$ cat config.mk
export PLATFORM = asap7
export DESIGN_NAME = seq_wide_adder
export DESIGN_NICKNAME = d
export VERILOG_FILES = /design/src/rtl/seq_wide_adder_pkg.sv /design/src/rtl/seq_wide_adder_rca.sv /design/src/rtl/seq_wide_adder.sv
export SDC_FILE = /design/constraint.sdc
export NUM_CORES = 1
export LEC_CHECK = 0
export BUFFER_PORTS_ARGS = -buffer_cell BUFx2_ASAP7_75t_R
export CAP_MARGIN = 20
export CORE_ASPECT_RATIO = 0.75
export CORE_MARGIN = 1
export CORE_UTILIZATION = 56
export CORNER = TC
export DETAILED_ROUTE_END_ITERATION = 8
export PLACE_DENSITY_LB_ADDON = 0.05
export SLEW_MARGIN = 15
export SYNTH_ARGS = -nofsm -noshare
export SYNTH_HDL_FRONTEND = slang
export SYNTH_SLANG_ARGS = --single-unit
$ cat constraint.sdc
# times in ps, capacitances in fF
create_clock -name clk -period 590 [get_ports clk]
set_input_delay 88.5 -clock clk [delete_from_list [all_inputs] [get_ports clk]]
set_output_delay 88.5 -clock clk [all_outputs]
set_load 1 [all_outputs]
$ cat src/rtl/seq_wide_adder_pkg.sv
// ----------------------------------------------------------------------------
// seq_wide_adder_pkg
//   Shared definitions for the sequential wide adder:
//     CHUNK_W  width of one ripple-carry slice pass (4 bits)
//     state_e  control FSM encoding (IDLE / RUN / DONE, 2 bits)
// ----------------------------------------------------------------------------
package seq_wide_adder_pkg;

    localparam int CHUNK_W = 4;

    typedef enum logic [1:0] {
        ST_IDLE = 2'd0,
        ST_RUN  = 2'd1,
        ST_DONE = 2'd2
    } state_e;

endpackage : seq_wide_adder_pkg

$ cat src/rtl/seq_wide_adder_rca.sv
// ----------------------------------------------------------------------------
// seq_wide_adder_rca
//   Purely combinational CHUNK_W-bit ripple-carry adder slice.
//   Ports:
//     a, b   in   CHUNK_W  operand chunks
//     cin    in   1        carry into bit 0
//     sum    out  CHUNK_W  a + b + cin (low CHUNK_W bits)
//     carry  out  1        carry out of the top bit
// ----------------------------------------------------------------------------
module seq_wide_adder_rca
    import seq_wide_adder_pkg::*;
(
    input  logic [CHUNK_W-1:0] a,
    input  logic [CHUNK_W-1:0] b,
    input  logic               cin,
    output logic [CHUNK_W-1:0] sum,
    output logic               carry
);

    // c[i] is the carry into bit i; c[CHUNK_W] leaves the slice.
    logic [CHUNK_W:0] c;

    assign c[0] = cin;

    generate
        for (genvar gi = 0; gi < CHUNK_W; gi++) begin : g_bit
            assign sum[gi]  = a[gi] ^ b[gi] ^ c[gi];
            assign c[gi+1]  = (a[gi] & b[gi]) | (c[gi] & (a[gi] ^ b[gi]));
        end
    endgenerate

    assign carry = c[CHUNK_W];

endmodule : seq_wide_adder_rca

$ cat src/rtl/seq_wide_adder.sv
// ----------------------------------------------------------------------------
// seq_wide_adder
//   Multi-cycle WIDTH-bit adder. Operands are captured on an in_valid/in_ready
//   handshake, then one CHUNK_W-bit chunk per cycle (LSB first) is pushed
//   through a single ripple-carry slice, with the slice carry held in a
//   register between passes. The result is offered on out_valid/out_ready.
//   Ports:
//     clk        in   1      rising-edge clock
//     rst        in   1      synchronous active-high reset
//     in_valid   in   1      operands valid
//     in_ready   out  1      operands can be accepted (IDLE only)
//     a, b       in   WIDTH  operands
//     cin        in   1      carry into chunk 0
//     out_valid  out  1      sum/cout valid (DONE)
//     out_ready  in   1      consumer takes the result
//     sum        out  WIDTH  a + b + cin mod 2^WIDTH
//     cout       out  1      carry out of the MSB chunk
//     busy       out  1      operation in flight or result pending
// ----------------------------------------------------------------------------
module seq_wide_adder
    import seq_wide_adder_pkg::*;
#(
    parameter int WIDTH = 16
) (
    input  logic             clk,
    input  logic             rst,
    input  logic             in_valid,
    output logic             in_ready,
    input  logic [WIDTH-1:0] a,
    input  logic [WIDTH-1:0] b,
    input  logic             cin,
    output logic             out_valid,
    input  logic             out_ready,
    output logic [WIDTH-1:0] sum,
    output logic             cout,
    output logic             busy
);

    localparam int NCHUNK = WIDTH / CHUNK_W;
    localparam int IDX_W  = (NCHUNK > 1) ? $clog2(NCHUNK) : 1;
    localparam logic [IDX_W-1:0] LAST_IDX = IDX_W'(NCHUNK - 1);

    generate
        if ((WIDTH % CHUNK_W) != 0 || WIDTH < CHUNK_W) begin : g_width_check
            $error("seq_wide_adder: WIDTH (%0d) must be a positive multiple of %0d",
                   WIDTH, CHUNK_W);
        end
    endgenerate

    // ------------------------------------------------------------------
    // State and datapath registers
    // ------------------------------------------------------------------
    state_e             state_q, state_d;
    logic [WIDTH-1:0]   a_q, b_q;
    logic [WIDTH-1:0]   sum_q, sum_d;
    logic               carry_q;
    logic               cout_q;
    logic [IDX_W-1:0]   idx_q;

    // Operand chunks as arrays so the slice mux is a plain index by idx_q.
    logic [CHUNK_W-1:0] a_chunk [NCHUNK];
    logic [CHUNK_W-1:0] b_chunk [NCHUNK];

    generate
        for (genvar gi = 0; gi < NCHUNK; gi++) begin : g_chunk
            assign a_chunk[gi] = a_q[gi*CHUNK_W +: CHUNK_W];
            assign b_chunk[gi] = b_q[gi*CHUNK_W +: CHUNK_W];
        end
    endgenerate

    logic [CHUNK_W-1:0] slice_a, slice_b, slice_sum;
    logic               slice_carry;

    assign slice_a = a_chunk[idx_q];
    assign slice_b = b_chunk[idx_q];

    seq_wide_adder_rca u_rca (
        .a     (slice_a),
        .b     (slice_b),
        .cin   (carry_q),
        .sum   (slice_sum),
        .carry (slice_carry)
    );

    // ------------------------------------------------------------------
    // FSM: state register
    // ------------------------------------------------------------------
    always_ff @(posedge clk) begin
        if (rst) begin
            state_q <= ST_IDLE;
        end else begin
            state_q <= state_d;
        end
    end

    // ------------------------------------------------------------------
    // FSM: next-state logic
    // ------------------------------------------------------------------
    always_comb begin
        state_d = state_q;
        unique case (state_q)
            ST_IDLE: if (in_valid)           state_d = ST_RUN;
            ST_RUN:  if (idx_q == LAST_IDX)  state_d = ST_DONE;
            ST_DONE: if (out_ready)          state_d = ST_IDLE;
            default:                         state_d = ST_IDLE;
        endcase
    end

    // ------------------------------------------------------------------
    // FSM: outputs
    // ------------------------------------------------------------------
    always_comb begin
        in_ready  = 1'b0;
        out_valid = 1'b0;
        busy      = 1'b0;
        unique case (state_q)
            ST_IDLE: in_ready  = 1'b1;
            ST_RUN:  busy      = 1'b1;
            ST_DONE: begin
                out_valid = 1'b1;
                busy      = 1'b1;
            end
            default: in_ready  = 1'b0;
        endcase
    end

    // Merge the current slice result into the chunk selected by idx_q.
    always_comb begin
        sum_d = sum_q;
        for (int i = 0; i < NCHUNK; i++) begin
            if (idx_q == IDX_W'(i)) begin
                sum_d[i*CHUNK_W +: CHUNK_W] = slice_sum;
            end
        end
    end

    // ------------------------------------------------------------------
    // Datapath registers
    // ------------------------------------------------------------------
    always_ff @(posedge clk) begin
        if (rst) begin
            a_q     <= '0;
            b_q     <= '0;
            sum_q   <= '0;
            carry_q <= 1'b0;
            cout_q  <= 1'b0;
            idx_q   <= '0;
        end else begin
            unique case (state_q)
                ST_IDLE: begin
                    if (in_valid) begin
                        a_q     <= a;
                        b_q     <= b;
                        carry_q <= cin;
                        idx_q   <= '0;
                        // Cleared so unwritten chunks read 0 while running.
                        sum_q   <= '0;
                        cout_q  <= 1'b0;
                    end
                end
                ST_RUN: begin
                    sum_q   <= sum_d;
                    carry_q <= slice_carry;
                    if (idx_q == LAST_IDX) begin
                        cout_q <= slice_carry;
                    end else begin
                        idx_q  <= idx_q + 1'b1;
                    end
                end
                default: begin
                    // DONE: result held until the consumer takes it.
                end
            endcase
        end
    end

    assign sum  = sum_q;
    assign cout = cout_q;

endmodule : seq_wide_adder
# Word level (Yosys, flattened, before mapping)
# Index checks and enable logic that the tools add are counted.
# totals
register_bits,54
in_bits,37
out_inout_bits,20
wordCells,84
# classes
add_sub_neg,1
n_lt_le_gt_ge,1
n_eq_ne,12
mux,27
bitwise,21
n_reduce_logical,12
# ops
operator,n
$mux 4,8
$pmux 16 s2,1
$reduce_and 3->1,6
$bmux 4 s2,2
$mux 16,1
$ne 2x2->1 const B,7
$mux 2,5
$and 1x1->1,8
$xor 1x1->1,8
$eq 2x2->1 const B,3
$mux 1,6
$pmux 2 s3,1
$eq 2x1->1 const B,2
$logic_not 2->1,2
$or 1x1->1,4
$pmux 1 s2,2
$pmux 2 s2,1
$reduce_and 2->1,2
$ge 3x3->1 const B,1
$not 2->3,1
$add 2x1->2 const B,1
$reduce_bool 2->1,1
$reduce_or 2->1,1

# Longest topological paths before layout
# logic_depth
word_depth,15
depth_mapped,14
depth_no_buf,12

# Modules after synthesis
# A second synthesis with hierarchy kept.
# hier_totals
cells_unflattened,309
hier_area_um2,39.818
# modules_own_cells
mod,n_inst,cells_per_inst,area_per_inst_um2,seq_area_each_um2
seq_wide_adder,1,297,38.418,15.746
seq_wide_adder_rca,1,12,1.400,0.000

# Worst setup path after synthesis
# OpenSTA, ideal clock, no wires.
# synth_path
path_type,register to register
start,reg idx_q[0]
end,"reg sum_q[15], in the netlist sum[15]"
setup_time_ps,21.6
t_arrival_ps,419.3
required_time_ps,568.4
path_slack_ps,149.1
stages_incl_launch_ff,15
path_cell_list,DFFHQNx1 -> BUFx3 -> BUFx3 -> NOR2x1 -> AO21x1 -> AO21x1 -> FAx1 -> FAx1 -> INVx1 -> FAx1 -> INVx1 -> FAx1 -> INVx1 -> OR4x1 -> OAI21x1
# synth_between
elab_chain_cells,14
word_cells_on_any_way,26
classes_between,eq/ne (2); mux (8); bitwise (15); reduce/logical (1)
# synth_rtl
item,line_no,text
"start, declared",seq_wide_adder.sv:58,logic [IDX_W-1:0] idx_q;
"start signal, assigned",seq_wide_adder.sv:167,idx_q <= idx_q + 1'b1;
$not 2->3 (implied by the code),"seq_wide_adder.sv:74, seq_wide_adder.sv:75",
"$bmux 4 s2, on equally long branches","seq_wide_adder.sv:74, seq_wide_adder.sv:75",
"$mux 4, on equally long branches (2 in a row)","seq_wide_adder.sv:74, seq_wide_adder.sv:75",
$xor 1x1->1,seq_wide_adder_rca.sv:28,assign c[gi+1] = (a[gi] & b[gi]) | (c[gi] & (a[gi] ^ b[gi]));
$and 1x1->1,seq_wide_adder_rca.sv:28,
$or 1x1->1,seq_wide_adder_rca.sv:28,
$and 1x1->1,seq_wide_adder_rca.sv:28,
$or 1x1->1,seq_wide_adder_rca.sv:28,
$and 1x1->1,seq_wide_adder_rca.sv:28,
$or 1x1->1,seq_wide_adder_rca.sv:28,
$xor 1x1->1,seq_wide_adder_rca.sv:27,assign sum[gi] = a[gi] ^ b[gi] ^ c[gi];
$mux 4,seq_wide_adder.sv:131,if (idx_q == IDX_W'(i)) begin
$pmux 16 s2,seq_wide_adder.sv:149,unique case (state_q)
"end signal, assigned",seq_wide_adder.sv:162,sum_q <= sum_d;
"end, declared",seq_wide_adder.sv:55,"logic [WIDTH-1:0] sum_q, sum_d;"
# Several ways; a longest one is shown, not always the timed one. The select of a mux whose other input is x is not followed.
# A chain may end at the register's enable or synchronous reset.

# Worst setup path in the final report
# layout_path
start,reg idx_q[0]
end,"reg sum_q[3], in the netlist sum[3]"
# The elaborated chain is that of the path after synthesis.

==> metrics.json <==
{
  "status": {"value": "finished, final reports clean"},
  "routed-wl-m4": {"value": 55, "unit": "um"},
  "routedWlPerCell": {"value": 1.71, "unit": "um"},
  "timing.critical_path.fanout_max": {"value": 19},
  "timing.critical_path.slowest_cell_delay": {"value": 121, "unit": "ps"},
  "detail_route.iter0.violations": {"value": 115},
  "total_leakage_power": {"value": 36.4, "unit": "nW"},
  "cts-hold-fix-buffers": {"value": 0},
  "clk_path_buf_depth": {"value": 2},
  "globalRoute.totalOverflow": {"value": 0},
  "worstSetupStartpointType": {"value": "register"},
  "p_comb_share": {"value": 23.9, "unit": "%"},
  "fin_clk_skew": {"value": 6.25, "unit": "ps"},
  "synth_nets": {"value": 338},
  "cts-buffers-inserted": {"value": 5},
  "routed_wl": {"value": 677, "unit": "um"},
  "power.clock.fraction": {"value": 22.8, "unit": "%"},
  "synth_area": {"value": 38.2, "unit": "sq um"},
  "cts.clk_slew.worst_paths": {"value": 50, "unit": "ps"},
  "syn_area_per_cell": {"value": 0.129, "unit": "sq um"},
  "switching_power": {"value": 0.0000672, "unit": "W"},
  "dp_hpwl": {"value": 493, "unit": "um"},
  "clock-root-buffer": {"value": "BUFx2_ASAP7_75t_R"},
  "num_antenna_cells": {"value": 0},
  "route.vias.total": {"value": 2603},
  "cts_max_level": {"value": 2},
  "dieArea": {"value": 106, "unit": "sq um"},
  "count_of_cells_resized_by_post_cts_repair": {"value": 0},
  "cp_num_buf_inv": {"value": 5},
  "period_minus_slack": {"value": 475, "unit": "ps"},
  "setup.worst_path.end_class": {"value": "register"},
  "io_pins": {"value": 57},
  "worst_path_dominant_cell_family": {"value": "flip-flops"},
  "remaining_routing_drc_violations": {"value": 0},
  "worstPathArrival": {"value": 519, "unit": "ps"},
  "vdd_drop_max": {"value": 1.83, "unit": "mV"},
  "global_route_wire_length_before_repair": {"value": 1120, "unit": "um"},
  "post_synth_top_area_share": {"value": 41.2, "unit": "%"},
  "die_height": {"value": 9.15, "unit": "um"},
  "hold_path.class": {"value": "in -> reg"},
  "multiInputGateArea": {"value": 18.6, "unit": "sq um"},
  "yosys.cell_types.count": {"value": 27},
  "place.gp.congestion": {"value": 0.535},
  "m2_length": {"value": 319, "unit": "um"},
  "path_class": {"value": "reg -> reg"},
  "power_frac_seq": {"value": 53.3, "unit": "%"},
  "num-fill-cells": {"value": 405},
  "cellInternalPower": {"value": 0.000166, "unit": "W"},
  "post_synthesis_register_bit_count": {"value": 54},
  "flow.area_growth_from_synthesis": {"value": 12.2, "unit": "%"},
  "final-hold-violation-count": {"value": 0},
  "gate_count_of_the_mapped_netlist": {"value": 297},
  "m3_routed_length": {"value": 270, "unit": "um"},
  "post-route-period-util": {"value": 80.5, "unit": "%"},
  "yosysSeqAreaShare": {"value": 41.2, "unit": "%"},
  "synth_area_leader_cell": {"value": "DFFHQNx1_ASAP7_75t_R"},
  "holdWs": {"value": 47.0, "unit": "ps"},
  "route.detailed.vias_per_inst": {"value": 6.57},
  "final_common_cell": {"value": "BUFx2_ASAP7_75t_R"},
  "switching_share": {"value": 28.8, "unit": "%"},
  "finalSetupTns": {"value": 0, "unit": "ps"},
  "setup_viol_count_final": {"value": 0},
  "tightest_slew": {"value": 246, "unit": "ps"},
  "final_layout_size_suffix_gt1_share": {"value": 42.7, "unit": "%"},
  "initial_drt_pass_iterations": {"value": 3},
  "tritoncts_clock_tree": {"value": "done"},
  "die_x": {"value": 11.5, "unit": "um"},
  "initial_utilization": {"value": 57.3, "unit": "%"},
  "total_setup_buffers_inserted_after_cts": {"value": 0},
  "layout.cells.most_common_list": {"value": "BUFx2_ASAP7_75t_R (62), DFFHQNx1_ASAP7_75t_R (54), INVx1_ASAP7_75t_R (44)"},
  "cp_required": {"value": 634, "unit": "ps"},
  "seq_area": {"value": 15.7, "unit": "sq um"},
  "nets": {"value": 384},
  "core_region_area": {"value": 66.7, "unit": "sq um"},
  "timing.slew.headroom": {"value": 23.2, "unit": "%"},
  "max-cap-violations": {"value": 0},
  "portBuffers": {"value": 56},
  "slew_violations": {"value": 0},
  "final_antenna_net_count": {"value": 0},
  "cts_sinks": {"value": 54},
  "insertion_delay": {"value": 60, "unit": "ps"},
  "grt_util_all_layers": {"value": 7.96, "unit": "%"},
  "ys.warnings.count": {"value": 1},
  "crit_path_top_delay_cell": {"value": "DFFHQNx1_ASAP7_75t_R"},
  "rsz0062_at_grt": {"value": "no"},
  "timing.critical_path.cells": {"value": "BUFx3 > NAND2x1 > OA211x2 > INVx1 > OA21x2 > FAx1 > INVx1 > FAx1 > INVx1 > FAx1 > INVx1 > OR4x1 > OAI21x1"},
  "critPathMostFrequentCell": {"value": "INVx1_ASAP7_75t_R"},
  "rows": {"value": 26},
  "cellPowerDensity": {"value": 5450, "unit": "nW/um^2"},
  "grt_start_max_net_pins": {"value": 56},
  "first_global_vias": {"value": 2444},
  "max_freq": {"value": 2110, "unit": "MHz"},
  "synth.area.top_cells": {"value": "DFFHQNx1_ASAP7_75t_R (41%), OA211x2_ASAP7_75t_R (13%), NAND2x1_ASAP7_75t_R (7.3%)"}
}
## sequential cells by signal, summed over array words and instances, names as in the netlist
| signal | flops |
|---|---|
| state_q | 2 |
| cout | 1 |
| a_q | 16 |
| carry_q | 1 |
| idx_q | 2 |
| b_q | 16 |
| sum | 16 |
## stage by stage
step / area [sq um] / instances / utilization, % / power [W] / setup slack (ps)
after detailed placement: 42.1 / 388 / 63.2 / 0.000185 / 123
after global routing: 42.9 / 396 / 64.3 / 0.000240 / 94.8
after floorplan: 38.2 / 297 / - / 0.000177 / 149
after global placement: 42.1 / 388 / 63.2 / 0.000185 / 129
final: 42.9 / 396 / 64.3 / 0.000234 / 115
after CTS: 42.9 / 396 / 64.3 / 0.000235 / 114
## worst reg2reg max path, stage by stage (launching register included)
cell and delay, ps:
DFFHQNx1_ASAP7_75t_R 121, BUFx3_ASAP7_75t_R 55, NAND2x1_ASAP7_75t_R 14, OA211x2_ASAP7_75t_R 36, INVx1_ASAP7_75t_R 10, OA21x2_ASAP7_75t_R 25, FAx1_ASAP7_75t_R 19, INVx1_ASAP7_75t_R 20
FAx1_ASAP7_75t_R 19, INVx1_ASAP7_75t_R 17, FAx1_ASAP7_75t_R 40, INVx1_ASAP7_75t_R 12, OR4x1_ASAP7_75t_R 54, OAI21x1_ASAP7_75t_R 19
## synthesized netlist by cell type, drive strengths merged
master	instances
AND2	13
AND3	3
AND4	1
AO21	14
AO32	1
AOI21	3
AOI211	1
BUF	19
DFFHQN	54
FA	4
INV	45
NAND2	33
NOR2	4
NOR3	1
OA21	11
OA211	41
OAI21	17
OR2	11
OR3	13
OR4	8
## final cells by class
type	count	area share [%]
Multi-Input combinational cell	179	43.5
Tap cell	52	3.54
Sequential cell	54	36.7
Clock buffer	7	1.50
Timing Repair Buffer	58	9.93
Inverter	45	4.62
Clock inverter	1	0.238
## layer usage
metal | track usage (%) | part of all wire (%) | vias up
M7 | 0 | 0 | -
M6 | 0 | 0 | 0
M5 | 3.29 | 4.7 | 0
M4 | 3.09 | 8.1 | 37
M3 | 11.8 | 40 | 128
M2 | 21.4 | 47 | 1361
M1 | - | - | 1077
## worst paths after layout
path	slack (ps)	start	cells after the start	end
setup reg to reg	115	idx_q[0]	13	sum[3]
hold reg to reg	62	sum[14]	2	sum[14]
hold / removal	47	out_ready	3	state_q[1]
setup / recovery	115	idx_q[0]	13	sum[3]
## power by group through the flow
| stage | logic (W) | registers [W] | clock network (W) |
|---|---|---|---|
| after floorplan | 0.0000495 | 0.000127 | 0 |
| after global placement | 0.0000558 | 0.000130 | 0 |
| after detailed placement | 0.0000560 | 0.000129 | 0 |
| after CTS | 0.0000563 | 0.000124 | 0.0000538 |
| after global routing | 0.0000592 | 0.000125 | 0.0000560 |
| final | 0.0000559 | 0.000124 | 0.0000532 |
## cells by family after synthesis
family / count (synthesis) / synth area share (%)
adder cells (fa/ha/maj): 4 / 2.14
flip-flops: 54 / 41.2
AO/OA/AOI/OAI: 88 / 25.5
AND/OR/NAND/NOR: 87 / 21.1
buffers and inverters: 64 / 10.0
(Power assumes the default switching activity.)
